==> src/rtl/axi_arb_pkg.sv <==
// ----------------------------------------------------------------------------
// axi_arb_pkg
// Shared definitions for the two-master AXI read arbiter:
//   ar_state_e : AR channel FSM encoding (IDLE = no slave AR in flight,
//                PEND = slave AR register valid and waiting for arready)
//   M0_IDX/M1_IDX : master index values, also the MSB of the slave-side ID
// ----------------------------------------------------------------------------
package axi_arb_pkg;

   typedef enum logic {
      AR_IDLE = 1'b0,
      AR_PEND = 1'b1
   } ar_state_e;

   localparam logic M0_IDX = 1'b0;
   localparam logic M1_IDX = 1'b1;

endpackage : axi_arb_pkg

==> src/rtl/axi_arb_outcnt.sv <==
// ----------------------------------------------------------------------------
// axi_arb_outcnt
// Outstanding read-burst counter for one master.
// Ports:
//   clk, rst   : clock, synchronous active-high reset
//   inc        : slave AR handshake for this master
//   beat       : slave R handshake routed to this master
//   last       : rlast of that beat
//   full       : count has reached MAX_OUT (blocks further grants)
//   underflow  : a beat arrived while nothing is outstanding
// ----------------------------------------------------------------------------
module axi_arb_outcnt #(
   parameter int  MAX_OUT = 4,
   localparam int CW      = $clog2(MAX_OUT + 1)
) (
   input  logic clk,
   input  logic rst,
   input  logic inc,
   input  logic beat,
   input  logic last,
   output logic full,
   output logic underflow
);

   localparam logic [CW-1:0] CNT_ONE  = CW'(32'd1);
   localparam logic [CW-1:0] CNT_MAX  = CW'(MAX_OUT);
   localparam logic [CW-1:0] CNT_ZERO = CW'(32'd0);

   logic [CW-1:0] count_r;
   logic          empty_s;
   logic          inc_s;
   logic          dec_s;

   // Qualify inc/dec so the count saturates at both ends.
   always_comb begin
      empty_s   = (count_r == CNT_ZERO);
      full      = (count_r == CNT_MAX);
      inc_s     = inc & ~full;
      dec_s     = beat & last & ~empty_s;
      underflow = beat & empty_s;
   end

   // Outstanding count register; simultaneous inc and dec cancel.
   always_ff @(posedge clk) begin
      if (rst) begin
         count_r <= CNT_ZERO;
      end else begin
         case ({inc_s, dec_s})
            2'b10:   count_r <= count_r + CNT_ONE;
            2'b01:   count_r <= count_r - CNT_ONE;
            default: count_r <= count_r;
         endcase
      end
   end

endmodule : axi_arb_outcnt

==> src/rtl/axi_rd_arbiter.sv <==
// ----------------------------------------------------------------------------
// axi_rd_arbiter
// Two-master to one-slave AXI read arbiter.
// Ports:
//   clk, rst                     : clock, synchronous active-high reset
//   i_mN_ar* / o_mN_arready      : master N read-address channel (N = 0,1)
//   o_mN_r*  / i_mN_rready       : master N read-data channel
//   o_s_ar*  / i_s_arready       : slave read-address channel (ID MSB = master)
//   i_s_r*   / o_s_rready        : slave read-data channel
//   o_err                        : sticky, R beat for a master with nothing
//                                  outstanding
// AR requests are granted round-robin from IDLE into a registered slave AR
// slot; R beats are steered combinationally by the slave ID MSB.
// ----------------------------------------------------------------------------
module axi_rd_arbiter
   import axi_arb_pkg::*;
#(
   parameter int ID_WIDTH = 4,
   parameter int MAX_OUT  = 4
) (
   input  logic                clk,
   input  logic                rst,
   // master 0
   input  logic                i_m0_arvalid,
   output logic                o_m0_arready,
   input  logic [ID_WIDTH-1:0] i_m0_arid,
   input  logic [31:0]         i_m0_araddr,
   input  logic [7:0]          i_m0_arlen,
   input  logic [2:0]          i_m0_arsize,
   input  logic [1:0]          i_m0_arburst,
   output logic                o_m0_rvalid,
   input  logic                i_m0_rready,
   output logic [ID_WIDTH-1:0] o_m0_rid,
   output logic [63:0]         o_m0_rdata,
   output logic [1:0]          o_m0_rresp,
   output logic                o_m0_rlast,
   // master 1
   input  logic                i_m1_arvalid,
   output logic                o_m1_arready,
   input  logic [ID_WIDTH-1:0] i_m1_arid,
   input  logic [31:0]         i_m1_araddr,
   input  logic [7:0]          i_m1_arlen,
   input  logic [2:0]          i_m1_arsize,
   input  logic [1:0]          i_m1_arburst,
   output logic                o_m1_rvalid,
   input  logic                i_m1_rready,
   output logic [ID_WIDTH-1:0] o_m1_rid,
   output logic [63:0]         o_m1_rdata,
   output logic [1:0]          o_m1_rresp,
   output logic                o_m1_rlast,
   // slave
   output logic                o_s_arvalid,
   input  logic                i_s_arready,
   output logic [ID_WIDTH:0]   o_s_arid,
   output logic [31:0]         o_s_araddr,
   output logic [7:0]          o_s_arlen,
   output logic [2:0]          o_s_arsize,
   output logic [1:0]          o_s_arburst,
   input  logic                i_s_rvalid,
   output logic                o_s_rready,
   input  logic [ID_WIDTH:0]   i_s_rid,
   input  logic [63:0]         i_s_rdata,
   input  logic [1:0]          i_s_rresp,
   input  logic                i_s_rlast,
   // status
   output logic                o_err
);

   ar_state_e         state_r;
   ar_state_e         state_nxt_s;
   logic              prio_r;        // master index preferred on a tie
   logic              grant_v_s;
   logic              grant_idx_s;
   logic              elig0_s;
   logic              elig1_s;
   logic              full0_s;
   logic              full1_s;
   logic              uf0_s;
   logic              uf1_s;
   logic              ar_hs_s;
   logic              r_sel_s;
   logic              r_hs0_s;
   logic              r_hs1_s;
   logic              err_r;
   logic [ID_WIDTH:0] s_arid_r;
   logic [31:0]       s_araddr_r;
   logic [7:0]        s_arlen_r;
   logic [2:0]        s_arsize_r;
   logic [1:0]        s_arburst_r;

   // Eligibility, round-robin pick and AR FSM next state.
   always_comb begin
      elig0_s     = i_m0_arvalid & ~full0_s;
      elig1_s     = i_m1_arvalid & ~full1_s;
      grant_v_s   = 1'b0;
      grant_idx_s = M0_IDX;
      state_nxt_s = state_r;
      case (state_r)
         AR_IDLE: begin
            if (elig0_s | elig1_s) begin
               grant_v_s   = 1'b1;
               state_nxt_s = AR_PEND;
               if (elig0_s & elig1_s) begin
                  grant_idx_s = prio_r;
               end else if (elig1_s) begin
                  grant_idx_s = M1_IDX;
               end else begin
                  grant_idx_s = M0_IDX;
               end
            end else begin
               state_nxt_s = AR_IDLE;
            end
         end
         AR_PEND: begin
            if (i_s_arready) begin
               state_nxt_s = AR_IDLE;
            end else begin
               state_nxt_s = AR_PEND;
            end
         end
         default: state_nxt_s = AR_IDLE;
      endcase
      // arready is a same-cycle acknowledgement of the grant; held low in reset
      o_m0_arready = grant_v_s & (grant_idx_s == M0_IDX) & ~rst;
      o_m1_arready = grant_v_s & (grant_idx_s == M1_IDX) & ~rst;
      ar_hs_s      = (state_r == AR_PEND) & i_s_arready;
   end

   // AR FSM state, round-robin pointer and slave AR register.
   always_ff @(posedge clk) begin
      if (rst) begin
         state_r     <= AR_IDLE;
         prio_r      <= M0_IDX;
         s_arid_r    <= {(ID_WIDTH+1){1'b0}};
         s_araddr_r  <= 32'd0;
         s_arlen_r   <= 8'd0;
         s_arsize_r  <= 3'd0;
         s_arburst_r <= 2'd0;
      end else begin
         state_r <= state_nxt_s;
         if (grant_v_s) begin
            prio_r <= ~grant_idx_s;
            if (grant_idx_s == M1_IDX) begin
               s_arid_r    <= {M1_IDX, i_m1_arid};
               s_araddr_r  <= i_m1_araddr;
               s_arlen_r   <= i_m1_arlen;
               s_arsize_r  <= i_m1_arsize;
               s_arburst_r <= i_m1_arburst;
            end else begin
               s_arid_r    <= {M0_IDX, i_m0_arid};
               s_araddr_r  <= i_m0_araddr;
               s_arlen_r   <= i_m0_arlen;
               s_arsize_r  <= i_m0_arsize;
               s_arburst_r <= i_m0_arburst;
            end
         end else begin
            prio_r <= prio_r;
         end
      end
   end

   assign o_s_arvalid = (state_r == AR_PEND);
   assign o_s_arid    = s_arid_r;
   assign o_s_araddr  = s_araddr_r;
   assign o_s_arlen   = s_arlen_r;
   assign o_s_arsize  = s_arsize_r;
   assign o_s_arburst = s_arburst_r;

   // R channel steering by the slave ID MSB, independent of the AR FSM.
   always_comb begin
      r_sel_s     = i_s_rid[ID_WIDTH];
      o_m0_rvalid = i_s_rvalid & (r_sel_s == M0_IDX);
      o_m1_rvalid = i_s_rvalid & (r_sel_s == M1_IDX);
      if (r_sel_s == M1_IDX) begin
         o_s_rready = i_m1_rready;
      end else begin
         o_s_rready = i_m0_rready;
      end
      r_hs0_s    = o_m0_rvalid & i_m0_rready;
      r_hs1_s    = o_m1_rvalid & i_m1_rready;
      o_m0_rid   = i_s_rid[ID_WIDTH-1:0];
      o_m1_rid   = i_s_rid[ID_WIDTH-1:0];
      o_m0_rdata = i_s_rdata;
      o_m1_rdata = i_s_rdata;
      o_m0_rresp = i_s_rresp;
      o_m1_rresp = i_s_rresp;
      o_m0_rlast = i_s_rlast;
      o_m1_rlast = i_s_rlast;
   end

   axi_arb_outcnt #(.MAX_OUT(MAX_OUT)) u_cnt_m0 (
      .clk       (clk),
      .rst       (rst),
      .inc       (ar_hs_s & (s_arid_r[ID_WIDTH] == M0_IDX)),
      .beat      (r_hs0_s),
      .last      (i_s_rlast),
      .full      (full0_s),
      .underflow (uf0_s)
   );

   axi_arb_outcnt #(.MAX_OUT(MAX_OUT)) u_cnt_m1 (
      .clk       (clk),
      .rst       (rst),
      .inc       (ar_hs_s & (s_arid_r[ID_WIDTH] == M1_IDX)),
      .beat      (r_hs1_s),
      .last      (i_s_rlast),
      .full      (full1_s),
      .underflow (uf1_s)
   );

   // Sticky underflow flag, cleared only by reset.
   always_ff @(posedge clk) begin
      if (rst) begin
         err_r <= 1'b0;
      end else if (uf0_s | uf1_s) begin
         err_r <= 1'b1;
      end else begin
         err_r <= err_r;
      end
   end

   assign o_err = err_r;

endmodule : axi_rd_arbiter

==> config.mk <==
export PLATFORM = asap7
export DESIGN_NAME = axi_rd_arbiter
export DESIGN_NICKNAME = d
export VERILOG_FILES = /design/src/rtl/axi_arb_pkg.sv /design/src/rtl/axi_arb_outcnt.sv /design/src/rtl/axi_rd_arbiter.sv
export SDC_FILE = /design/constraint.sdc
export NUM_CORES = 1
export LEC_CHECK = 0
export BUFFER_PORTS_ARGS = -buffer_cell BUFx2_ASAP7_75t_R
export CORE_MARGIN = 1
export CORE_UTILIZATION = 42
export CORNER = WC
export CTS_CLUSTER_DIAMETER = 25
export CTS_CLUSTER_SIZE = 14
export DETAILED_ROUTE_END_ITERATION = 8
export GPL_ROUTABILITY_DRIVEN = 0
export PLACE_DENSITY = 0.84
export SYNTH_ARGS = -nofsm -noshare
export SYNTH_HDL_FRONTEND = slang
export SYNTH_SLANG_ARGS = --single-unit
==> constraint.sdc <==
# times in ps, capacitances in fF
create_clock -name clk -period 430 [get_ports clk]
set_input_delay 64.5 -clock clk [delete_from_list [all_inputs] [get_ports clk]]
set_output_delay 64.5 -clock clk [all_outputs]
set_load 2 [all_outputs]
* Word-level counts from Yosys, hierarchy flattened
Index checks and enable logic that the tools add are counted.
Storage, ports and cells: register bits after elaboration 59, word-level logic and storage cells 73, input port bits 178, output and inout bits 199
Operators by class: equal/unequal tests 6, muxes and demuxes 16, bitwise operators 33, reduce and logical (&&, ||, !) cells 4, add/sub/neg operators 4
Operator list (number):
- $mux W32 | 1
- $and A1 B1 Y1 | 22
- $pmux W3 S2 | 2
- $not A1 Y1 | 9
- $mux W1 | 8
- $mux W8 | 1
- $add A3 B1 Y3 const B | 2
- $eq A3 B3 Y1 const B | 2
- $logic_not A3 Y1 | 2
- $sub A3 B1 Y3 const B | 2
- $mux W5 | 1
- $eq A2 B1 Y1 const B | 2
- $eq A2 B2 Y1 const B | 2
- $reduce_bool A2 Y1 | 2
- $mux W3 | 1
- $mux W2 | 1
- $or A1 B1 Y1 | 2
- $pmux W1 S2 | 1

* Depth between registers and ports, before layout
Gate-level depths: netlist (run 1).
depth in word-level cells 10, mapped depth 7, depth with buffers taken out 5

* Cells and area by module
Synthesis (run 1) repeated with hierarchy kept, for this count alone.
Second synthesis, totals: cells, all modules 496, area total of the unflattened synthesis 57.562 µm²
By module, submodules not included:
- axi_rd_arbiter | cells each 434, sequential area each 15.455 µm², area an instance 50.272 µm², instances 1
- axi_arb_outcnt | cells each 31, sequential area each 0.875 µm², area an instance 3.645 µm², instances 2

* Worst setup path after synthesis (run 1)
OpenSTA, ideal clock, no wires.
kind flip-flop to output port, start point register u_cnt_m0.count_r[2], end point output o_m0_arready, cell stages (with the launch flop) 7, arrival time 324.4 ps, data required time 365.5 ps, slack 41.1 ps, buffers on the path 1, cell sequence DFFHQNx1 -> INVx1 -> AND3x1 -> OA21x2 -> BUFx3 -> OR3x1 -> INVx1
Between the ends: cells in the longest elaborated chain, start to end 10, elaborated cells between the ends (all ways) 13, those cells by class eq/ne (1); mux (5); bitwise (7)
Ends and longest elaborated chain:
- start, declared | RTL line axi_arb_outcnt.sv:29 | logic [CW-1:0] count_r;
- start signal, assigned | RTL line axi_arb_outcnt.sv:49 | 2'b10: count_r <= count_r + CNT_ONE;
- start signal, assigned | RTL line axi_arb_outcnt.sv:50 | 2'b01: count_r <= count_r - CNT_ONE;
- start signal, assigned | RTL line axi_arb_outcnt.sv:51 | default: count_r <= count_r;
- $eq A3 B3 Y1 (*) | RTL line axi_arb_outcnt.sv:37 | full = (count_r == CNT_MAX);
- $not A1 Y1 (*) | RTL line axi_rd_arbiter.sv:93 | elig0_s = i_m0_arvalid & ~full0_s;
- $and A1 B1 Y1 (*) | RTL line axi_rd_arbiter.sv:93
- $and A1 B1 Y1 | RTL line axi_rd_arbiter.sv:103 | if (elig0_s & elig1_s) begin
- $mux W1 | RTL line axi_rd_arbiter.sv:103
- $mux W1 | RTL line axi_rd_arbiter.sv:100 | if (elig0_s | elig1_s) begin
- $mux W1 | RTL line axi_rd_arbiter.sv:98 | case (state_r)
- $not A1 Y1 | RTL line axi_rd_arbiter.sv:124 | o_m0_arready = grant_v_s & (grant_idx_s == M0_IDX) & ~rst;
- $and A1 B1 Y1 (*) (2 in series) | RTL line axi_rd_arbiter.sv:124
- end, declared | RTL line axi_rd_arbiter.sv:25 | output logic o_m0_arready,
Mark *: on every way between the ends. The rest lies on a longest branch, timed or not.

* Worst setup path in the final report (run 1)
Ends and elaborated chain as after synthesis.

==> out/results.txt, run 1 <==
CTS sink cnt -> 59
Pleak -> 786.4 nW
Final setup vio count -> 1
Post-detail-place hpwl -> 1.000 mm
Clock buffer depth -> 2
Filler cell count -> 674
Final Non-Filler Cells -> 668
Post-synth top area cell -> DFFHQNx1
Hold path depth -> 3
Sequential share of power -> 41.9%
Worst setup EP type -> output port
Fin area -> 63.38 µm²
Max-slew violations -> 0
Reg area -> 17.20 µm²
CTS clock-pin slew for the worst setup and hold paths -> 29 ps
Gate power share -> 32.1%
Status -> finished with violations
Worst Reg-to-Reg Cells -> 8
Iteration-0 DRC Markers -> 116
Drt wl/cell -> 1.996 µm
RR Endpoint -> o_s_araddr[5]$_SDFFE_PP0P_
Worst-Margin Slew -> 152.2 ps
Horiz. Die Dim -> 13.79 µm
Fmax -> 2265 MHz
Worst VDD drop -> 2014 µV
RSZ-0062 raised after global routing -> yes
Vias per inst -> 6.808
First-pass iteration count of the detailed router -> 3
Setup crit start -> u_cnt_m0.count_r[2]$_SDFFE_PP0P_
Cells after Synth -> 548
Fin Clk Skew -> 6.100 ps
Max-Cap Viols -> 0
Final setup margin -> -11.46 ps
Ranking of synthesized cells by area -> DFFHQNx1 29%, BUFx2 19%, OA21x2 16%
Die H -> 13.79 µm
GR Util All Layers -> 8.467%
# rows -> 43
Placed insts -> 642
DRC errors left -> 0
Top-area cell type share of the netlist area -> 29.46%
Async S/R FF share, synth -> 0%
Global-route wire length before repair -> 2.092 mm
Data required, critical path -> 366 ps
Max_slew headroom -> 52.45%
Port Buf Inserts -> 166
Root Driver -> BUFx4
I/O pin total -> 377
Syn avg cell area -> 0.1066 µm²
Starting Density -> 42.93%
WHS Endpoint -> o_s_arvalid$_SDFF_PP0_
Footprint of the multi-input gates -> 25.05 µm²
Ys Warns -> 1
Htree depth -> 3
# nets final -> 756
P&R area growth vs syn -> 8.513%
Clock Latency Late Sink -> 89 ps
Arr. time, crit path -> 377 ps
Antenna cells -> 0
Overflow left after global routing -> 0
Sequential area share after synthesis -> 29.46%
Clock share of power -> 26.0%
Largest net degree at the start of global routing -> 51
Power per Cell Area -> 5604 nW/µm²
Share of cells above drive strength 1 -> 62.54%
Number of synthesized register bits -> 59
Synth cell types -> 32
Kind of critical path -> flip-flop to output port
CP startpoint kind -> flip-flop
Critical path peak fanout -> 4
Die ar. -> 190.2 µm²
Fin crit share -> 102.7%
CTS tree -> done
Grt M2 use -> 16.76%
Area after DPL -> 60.92 µm²
Grt M3 use -> 15.27%
NetSw -> 99.09 µW
Hold Startpoint -> i_s_arready
Post-synth top flop -> DFFHQNx1
Net Sw Frac -> 27.90%
Final Critical Period -> 441.5 ps
TritonCTS Buffers -> 9
Vias -> 4548
Final ANT Viol Nets -> 0
Hold Path Class -> input pin to flip-flop
Internal power -> 255.3 µW
Core Box Area -> 136.0 µm²
Total Wirelength -> 1.333 mm
Post-Syn Nets -> 726
GRT busiest layer -> M2
Reg-to-Reg Start -> prio_r$_SDFFE_PP0P_
Total power -> 355.1 µW
Failing checks -> setup timing
R2r setup slk -> 19 ps
Grt M4 use -> 3.583%
Vias in the first global route -> 4502
Final Hold Vio Count -> 0
Cell Area, Synth -> 58.41 µm²
-- worst max path at each step --
stage | endpoint | slack, ps | depth (start not counted)
finish | o_m0_arready | -11 | 6
global route | o_m0_arready | -28 | 6
CTS | o_m0_arready | -13 | 6
detailed placement | o_s_arlen[0]$_SDFFE_PP0P_ | 48 | 7
global placement | o_s_arid[3]$_SDFFE_PP0P_ | 53 | 7
floorplan | o_m0_arready | 41 | 6
-- kinds of logic (layout without fill, tap and decap cells) --
logic type | Yosys count | after routing | share of synthesized area [%]
flip-flops | 59 | 59 | 29.46
buffers and inverters | 237 | 271 | 27.68
AO/OA/AOI/OAI | 159 | 159 | 28.06
AND/OR/NAND/NOR | 91 | 91 | 14.25
XOR/XNOR | 2 | 2 | 0.5492
-- registers in the layout, summed over array words and instances, names as in the netlist --
signal / count
o_err: 1
o_s_araddr: 32
o_s_arburst: 2
o_s_arid: 5
o_s_arlen: 8
o_s_arsize: 3
o_s_arvalid: 1
prio_r: 1
u_cnt_m0.count_r: 3
u_cnt_m1.count_r: 3
-- cell type report --
type	count	area share (%)
inverter	65	4.601
sequential	59	27.15
clock buffer	14	2.369
multi-input combinational	252	39.52
timing repair buffer	191	22.29
clock inverter	1	0.1150
tap	86	3.957
-- cell usage in the layout (no fill, tap or decap), drive strengths merged, types with 2 or more instances in the layout --
| master | count |
|---|---|
| AO21 | 44 |
| OR3 | 9 |
| NOR2 | 2 |
| OA211 | 4 |
| AO22 | 10 |
| OR4 | 2 |
| BUF | 205 |
| OR2 | 2 |
| AOI21 | 3 |
| AO221 | 2 |
| DFFHQN | 59 |
| OA21 | 91 |
| AND2 | 50 |
| XOR2 | 2 |
| AND4 | 4 |
| INV | 66 |
| NAND2 | 5 |
| AND3 | 14 |
| OAI21 | 2 |
-- cells in the mapped netlist (2+ instances only) --
cell / instances
AND2x2: 50
AND3x1: 14
AND4x1: 4
AO21x1: 44
AO221x1: 2
AO22x1: 10
AOI21x1: 3
BUFx2: 156
BUFx3: 8
BUFx4f: 3
BUFx6f: 4
DFFHQNx1: 59
INVx1: 61
INVx2: 4
NAND2x1: 5
OA211x2: 4
OA21x2: 91
OAI21x1: 2
OR3x1: 9
OR4x1: 2
XOR2x2: 2
-- stage by stage --
step / hold slack, ps / utilization (%) / setup slack [ps] / setup TNS (ps)
finish: 19.37 / 46.59 / -11.46 / -11.46
global route: 14.82 / 46.59 / -27.78 / -27.78
CTS: 14.50 / 46.51 / -12.52 / -12.52
detailed placement: 95.37 / 44.78 / 47.64 / 0
global placement: 95.02 / 44.78 / 52.98 / 0
floorplan: 55.82 / - / 41.11 / 0
-- power groups by stage --
stage               Combinational (mW)  Sequential, mW  Clock (mW)
finish                           0.114           0.149      0.0923
global route                     0.120           0.149      0.0989
CTS                              0.114           0.149      0.0942
detailed placement               0.112           0.153           0
global placement                 0.111           0.153           0
floorplan                        0.108           0.153           0
-- per-layer routing --
layer  wire length, µm  part of all wire (%)
M2                 454                    34
M3                 557                    42
M4                 157                    12
M5                 148                    11
M6                  15                   1.1
M7                   0                     0
-- critical path: stages, from the launching register on --
cell and delay [ps]:
DFFHQNx1 90, BUFx3 35, OA31x2 49, NOR2x2 22, OR3x1 49, INVx1 16
BUFx3 28
-- repair_timing --
item	in CTS	in global routing
hold endpoints to repair	1	0
hold buffers	1	0
endpoints found under the setup margin	2	2
gates resized for setup	3	2
gates cloned	0	0
setup buffers	9	1
pin swaps	2	2
Note: power is estimated with default switching activity, not from simulation.
==> run 2, diff against run 1 <==
==> constraint.sdc (replaced) <==
# times in ps, capacitances in fF
create_clock -name clk -period 430 [get_ports clk]
set_input_delay 43 -clock clk [delete_from_list [all_inputs] [get_ports clk]]
set_output_delay 43 -clock clk [all_outputs]
set_load 2 [all_outputs]
==> run 2 against run 1 <==
The flow still finishes with violations (setup timing). Die area did not move. Global-route usage fell by 0.14 points. First-iteration DRC count fell by 53%. Sequential share of layout area fell by 0.15 points. Non-clock buffer count rose by 2. Clock power rose by 9%. Combinational power barely moved. Worst hold slack got worse by 11 ps. Critical endpoint unchanged.
==> out/results.txt, run 2 (synthesized netlist as in run 1, its figures left out) <==
Critical path peak fanout -> 4 (unchanged)
CP startpoint kind -> flip-flop (unchanged)
CTS tree -> done (unchanged)
Max-Cap Viols -> 0 (unchanged)
Worst-Margin Slew -> 119.1 ps (was 152.2 ps)
Final Critical Period -> 431.2 ps (was 441.5 ps)
Vias per inst -> 6.769 (was 6.808)
Final setup vio count -> 1 (unchanged)
Die ar. -> 190.2 µm² (unchanged)
Kind of critical path -> flip-flop to output port (unchanged)
Number of flip-flops under the largest register name -> 32 (unchanged)
Largest net degree at the start of global routing -> 51 (unchanged)
Clock buffer depth -> 2 (unchanged)
Worst setup EP type -> output port (unchanged)
Vias -> 4542 (was 4548)
Arr. time, crit path -> 388 ps (was 377 ps)
Share of cells above drive strength 1 -> 62.74% (was 62.54%)
Iteration-0 DRC Markers -> 54 (was 116)
Filler cell count -> 667 (was 674)
Most common cell on crit path -> BUFx3 (unchanged)
Max_slew headroom -> 62.78% (was 52.45%)
Horiz. Die Dim -> 13.79 µm (unchanged)
# nets final -> 758 (was 756)
Drt wl/cell -> 1.978 µm (was 1.996 µm)
Footprint of the multi-input gates -> 25.05 µm² (unchanged)
Global-route wire length before repair -> 2.045 mm (was 2.092 mm)
Fmax -> 2319 MHz (was 2265 MHz)
First-pass iteration count of the detailed router -> 2 (was 3)
Vias in the first global route -> 4403 (was 4502)
Core Box Area -> 136.0 µm² (unchanged)
Root Driver -> BUFx4 (unchanged)
Clock Latency Late Sink -> 89 ps (about the same)
Worst VDD drop -> 1891 µV (was 2014 µV)
CTS clock-pin slew for the worst setup and hold paths -> 30 ps (was 29 ps)
Setup WS pre-CTS -> 40.13 ps (was 47.64 ps)
I/O pin total -> 377 (unchanged)
Post-detail-place hpwl -> 988.1 µm (was 1.000 mm)
Final ANT Viol Nets -> 0 (unchanged)
Critical Path Max Stage Delay -> 90 ps (about the same)
CP Cell Sequence -> BUFx3 -> AND3x2 -> OA21x2 -> OR3x1 -> INVx1 -> BUFx3 (was BUFx3 -> OA31x2 -> NOR2x2 -> OR3x1 -> INVx1 -> BUFx3)
GR Util All Layers -> 8.324% (was 8.467%)
Pleak -> 787.7 nW (was 786.4 nW)
Hold Path Class -> input pin to flip-flop (unchanged)
Fin crit share -> 100.3% (was 102.7%)
Failing checks -> setup timing (unchanged)
Status -> finished with violations (unchanged)
Reg area -> 17.20 µm² (unchanged)
Fin Clk Skew -> 4.611 ps (was 6.100 ps)
Starting Density -> 42.93% (unchanged)
Overflow left after global routing -> 0 (unchanged)
P&R area growth vs syn -> 9.112% (was 8.513%)
Htree depth -> 3 (unchanged)
RSZ-0062 raised after global routing -> yes (unchanged)
Power per Cell Area -> 5720 nW/µm² (was 5604 nW/µm²)
Max-slew violations -> 0 (unchanged)
Commonest non-fill, non-tap cell in the layout -> BUFx2 (unchanged)
Final setup margin -> -1.229 ps (was -11.46 ps)
Total Wirelength -> 1.327 mm (was 1.333 mm)
Cell with the largest stage delay on the worst path -> DFFHQNx1 (unchanged)
Final Hold Vio Count -> 0 (unchanged)
Most frequent cells in the layout -> 188 x BUFx2, 91 x OA21x2, 60 x INVx1, 59 x DFFHQNx1, 50 x AND2x2 (was 183 x BUFx2, 91 x OA21x2, 60 x INVx1, 59 x DFFHQNx1, 50 x AND2x2)
Antenna cells -> 0 (unchanged)
DRC errors left -> 0 (unchanged)
# rows -> 43 (unchanged)
Die H -> 13.79 µm (unchanged)
Data required, critical path -> 387 ps (was 366 ps)
Final Core Density -> 46.84% (was 46.59%)
Port Buf Inserts -> 166 (unchanged)
CTS sink cnt -> 59 (unchanged)
TritonCTS Buffers -> 9 (unchanged)
==> run 2: worst paths after layout <==
kind | from | slack [ps] | cells after the start | endpoint
setup / recovery | u_cnt_m0.count_r[0]$_SDFFE_PP0P_ | -1 | 6 | o_m0_arready
hold / removal | i_m0_araddr[7] | 9 | 3 | o_s_araddr[7]$_SDFFE_PP0P_
setup reg to reg | prio_r$_SDFFE_PP0P_ | 43 | 7 | o_s_araddr[3]$_SDFFE_PP0P_
hold reg to reg | prio_r$_SDFFE_PP0P_ | 119 | 2 | prio_r$_SDFFE_PP0P_
==> run 2: layout make-up <==
| class | count | area share [%] |
|---|---|---|
| Multi-Input combinational cell | 252 | 39.30 |
| Timing Repair Buffer | 193 | 22.40 |
| Clock buffer | 16 | 2.791 |
| Tap cell | 86 | 3.935 |
| Inverter | 65 | 4.576 |
| Sequential cell | 59 | 27.00 |
==> run 2: per-layer routing <==
| metal | global-route usage, % | wire [µm] | vias to the layer above |
|---|---|---|---|
| M7 | 0 | 0 | - |
| M6 | 0.9530 | 15 | 0 |
| M5 | 5.058 | 127 | 49 |
| M4 | 3.998 | 169 | 269 |
| M3 | 15.35 | 565 | 336 |
| M2 | 16.27 | 449 | 2192 |
| M1 | - | - | 1696 |
==> run 2: critical path: cells and delay by family, from the launching register on <==
kind / cells / cell delay, ps
AOI/OAI and AO/OA: 1 / 42
buffers and inverters: 3 / 83
DFF: 1 / 90
and+or+nand+nor: 2 / 82
==> run 2: timing repair <==
| item | 4_1_cts | 5_1_grt |
|---|---|---|
| endpoints found under the hold margin | 2 | 2 |
| gates resized for setup | 2 | 0 |
| hold buffers | 3 | 2 |
| setup buffers | 6 | 2 |
| setup endpoints to repair | 2 | 1 |
| pin swaps | 1 | 1 |
==> run 2: stage by stage <==
stage          cell area, µm²  total power [mW]  std cells  hold slack, ps  setup TNS, ps
2_1_floorplan           58.41            0.2612        548           34.32              0
3_3_place_gp            60.96            0.2644        642           74.53              0
3_5_place_dp            60.96            0.2656        642           75.51              0
4_1_cts                 63.44            0.3658        667           4.891              0
5_1_grt                 63.73            0.3769        671         0.07556         -16.19
6_report                63.73            0.3646        671           8.832         -1.229
==> run 2: power breakdown <==
| group | internal (mW) | total (mW) | leakage [nW] | switching [mW] |
|---|---|---|---|---|
| Clock | 0.0563 | 0.101 | 29.9 | 0.0451 |
| Combinational | 0.0629 | 0.115 | 592 | 0.0510 |
| Sequential | 0.145 | 0.149 | 166 | 0.00366 |
| Total | 0.264 | 0.365 | 788 | 0.0997 |
==> run 3, diff against run 2 <==
--- a/config.mk
+++ b/config.mk
@@ -6,14 +6,17 @@
 export NUM_CORES = 1
 export LEC_CHECK = 0
 export BUFFER_PORTS_ARGS = -buffer_cell BUFx2_ASAP7_75t_R
+export CELL_PAD_IN_SITES_DETAIL_PLACEMENT = 0
+export CELL_PAD_IN_SITES_GLOBAL_PLACEMENT = 1
 export CORE_MARGIN = 1
-export CORE_UTILIZATION = 42
+export CORE_UTILIZATION = 28
 export CORNER = WC
 export CTS_CLUSTER_DIAMETER = 25
 export CTS_CLUSTER_SIZE = 14
 export DETAILED_ROUTE_END_ITERATION = 8
 export GPL_ROUTABILITY_DRIVEN = 0
-export PLACE_DENSITY = 0.84
+export PLACE_DENSITY_LB_ADDON = 0.1
+export SKIP_CTS_REPAIR_TIMING = 1
 export SYNTH_ARGS = -nofsm -noshare
 export SYNTH_HDL_FRONTEND = slang
 export SYNTH_SLANG_ARGS = --single-unit
==> run 3 against run 2 <==
Sequential cell count unchanged. Non-clock buffer count grew 9. Critical path type unchanged. Sequential power barely moved. Global-route usage decreased by 1.6 points. Combinational power about the same. Total power is 5.2% higher. Via count shrank 2.0%. Critical path depth unchanged. Sequential share of layout area decreased by 0.74 points. Die area up 42%. Clock skew grew 2.3 ps. Highest routed layer unchanged. The run still ends with setup timing unresolved. Register-to-register slack got worse by 9 ps.
==> out/results.txt, run 3 (synthesized netlist as in run 1, its figures left out) <==
Horiz. Die Dim -> 16.44 µm (was 13.79 µm)
Power per Cell Area -> 5853 nW/µm² (was 5720 nW/µm²)
Worst-Margin Slew -> 144.4 ps (was 119.1 ps)
Wire length on M2 -> 585 µm (was 449 µm)
Worst setup EP type -> output port (unchanged)
TritonCTS Buffers -> 9 (unchanged)
Hold Path Class -> input pin to flip-flop (unchanged)
DR WL M3 -> 591 µm (was 565 µm)
Final Core Density -> 31.88% (was 46.84%)
Fin area -> 65.54 µm² (was 63.73 µm²)
CTS tree -> done (unchanged)
Final setup margin -> -6.030 ps (was -1.229 ps)
Share of cells above drive strength 1 -> 63.30% (was 62.74%)
Htree depth -> 3 (unchanged)
Grt M3 use -> 11.18% (was 15.35%)
R2r setup slk -> 34 ps (was 43 ps)
GR Util All Layers -> 6.682% (was 8.324%)
Antenna cells -> 0 (unchanged)
CP startpoint kind -> flip-flop (unchanged)
GRT busiest layer -> M2 (unchanged)
RSZ-0062 raised after global routing -> yes (unchanged)
# rows -> 53 (was 43)
Reg-to-Reg Start -> prio_r$_SDFFE_PP0P_ (unchanged)
Root Driver -> BUFx4 (unchanged)
DRC errors left -> 0 (unchanged)
Total Wirelength -> 1.523 mm (was 1.327 mm)
I/O pin total -> 377 (unchanged)
Die ar. -> 270.3 µm² (was 190.2 µm²)
Largest net degree at the start of global routing -> 51 (unchanged)
Fin Clk Skew -> 6.904 ps (was 4.611 ps)
Most frequent cells in the layout -> 194 x BUFx2, 91 x OA21x2, 60 x INVx1, 59 x DFFHQNx1, 49 x AND2x2 (was 188 x BUFx2, 91 x OA21x2, 60 x INVx1, 59 x DFFHQNx1, 50 x AND2x2)
Iteration-0 DRC Markers -> 52 (was 54)
Core Box Area -> 205.5 µm² (was 136.0 µm²)
Max-slew violations -> 0 (unchanged)
Vias per inst -> 6.357 (was 6.769)
Post-detail-place hpwl -> 1.115 mm (was 988.1 µm)
Clock buffer depth -> 2 (unchanged)
Final ANT Viol Nets -> 0 (unchanged)
Clock Latency Late Sink -> 91 ps (was 89 ps)
CTS clock-pin slew for the worst setup and hold paths -> 31 ps (was 30 ps)
Worst Reg-to-Reg Cells -> 7 (unchanged)
Data required, critical path -> 387 ps (about the same)
Vias -> 4450 (was 4542)
Final setup vio count -> 1 (unchanged)
Hold path depth -> 3 (unchanged)
Filler cell count -> 1074 (was 667)
Max_slew headroom -> 54.88% (was 62.78%)
P&R area growth vs syn -> 12.21% (was 9.112%)
Die H -> 16.44 µm (was 13.79 µm)
Fin crit share -> 101.4% (was 100.3%)
Overflow left after global routing -> 0 (unchanged)
Worst VDD drop -> 1470 µV (was 1891 µV)
Kind of critical path -> flip-flop to output port (unchanged)
Failing checks -> setup timing (unchanged)
Grt M2 use -> 14.90% (was 16.27%)
Commonest non-fill, non-tap cell in the layout -> BUFx2 (unchanged)
RR Endpoint -> o_s_araddr[7]$_SDFFE_PP0P_ (was o_s_araddr[3]$_SDFFE_PP0P_)
Area after DPL -> 61.85 µm² (was 60.96 µm²)
Max-Cap Viols -> 0 (unchanged)
Starting Density -> 28.42% (was 42.93%)
Port Buf Inserts -> 166 (unchanged)
Vias in the first global route -> 4247 (was 4403)
Arr. time, crit path -> 393 ps (was 388 ps)
CTS sink cnt -> 59 (unchanged)
Status -> finished with violations (unchanged)
# nets final -> 767 (was 758)
M4 wire length -> 207 µm (was 169 µm)
Number of flip-flops under the largest register name -> 32 (unchanged)
Final Critical Period -> 436.0 ps (was 431.2 ps)
Global-route wire length before repair -> 2.229 mm (was 2.045 mm)
First-pass iteration count of the detailed router -> 3 (was 2)
Grt M4 use -> 3.679% (was 3.998%)
WHS Endpoint -> o_s_araddr[6]$_SDFFE_PP0P_ (was o_s_araddr[7]$_SDFFE_PP0P_)
WHS -> 8.325 ps (was 8.832 ps)
Hold Startpoint -> i_m0_araddr[6] (was i_m0_araddr[7])
Final Hold Vio Count -> 0 (unchanged)
Critical path peak fanout -> 4 (unchanged)
Pleak -> 818.2 nW (was 787.7 nW)
Fmax -> 2293 MHz (was 2319 MHz)
Drt wl/cell -> 2.176 µm (was 1.978 µm)
==> run 3: worst max-delay path, stage by stage, from the launching register on <==
cell and delay, ps:
DFFHQNx1 97, BUFx3 41, AND3x2 32, OA21x2 42, OR3x1 46, INVx1 17, BUFx3 30
==> run 3: how the worst max path moves through the flow <==
stage | endpoint | cells after the start | start | slack [ps]
floorplan | o_m0_arready | 6 | u_cnt_m0.count_r[2]$_SDFFE_PP0P_ | 63
global placement | o_s_araddr[18]$_SDFFE_PP0P_ | 6 | u_cnt_m0.count_r[2]$_SDFFE_PP0P_ | 39
detailed placement | o_s_araddr[20]$_SDFFE_PP0P_ | 6 | u_cnt_m0.count_r[2]$_SDFFE_PP0P_ | 35
CTS | o_m0_arready | 6 | u_cnt_m0.count_r[2]$_SDFFE_PP0P_ | -44
global route | o_m0_arready | 6 | u_cnt_m0.count_r[0]$_SDFFE_PP0P_ | -29
finish | o_m0_arready | 6 | u_cnt_m0.count_r[0]$_SDFFE_PP0P_ | -6
==> run 3: layout make-up <==
class | instances | area, µm² | area share, %
multi-input combinational | 252 | 25.11 | 38.31
timing repair buffer | 202 | 15.16 | 23.14
inverter | 65 | 2.916 | 4.449
tap | 106 | 3.091 | 4.716
sequential | 59 | 17.20 | 26.25
clock inverter | 2 | 0.1458 | 0.2225
clock buffer | 14 | 1.910 | 2.914
==> run 3: report_power, final <==
part	switching, mW	leakage (nW)	total, mW	internal (mW)
logic	0.0522	615	0.118	0.0651
clock network	0.0494	37.2	0.117	0.0678
registers	0.00361	166	0.148	0.145
==> run 3: stage by stage <==
stage	TNS, ps	setup WS [ps]	cells	power, mW
finish	-6.030	-6.030	700	0.3836
global route	-28.57	-28.57	700	0.3986
CTS	-55.01	-43.98	681	0.3849
detailed placement	0	34.90	665	0.2685
global placement	0	39.36	665	0.2688
floorplan	0	62.61	548	0.2612
==> run 3: routing by layer <==
metal	vias up	share of wire [%]
M1	1714	-
M2	2145	38
M3	297	39
M4	183	14
M5	111	7.9
M6	0	1.1
M7	-	0
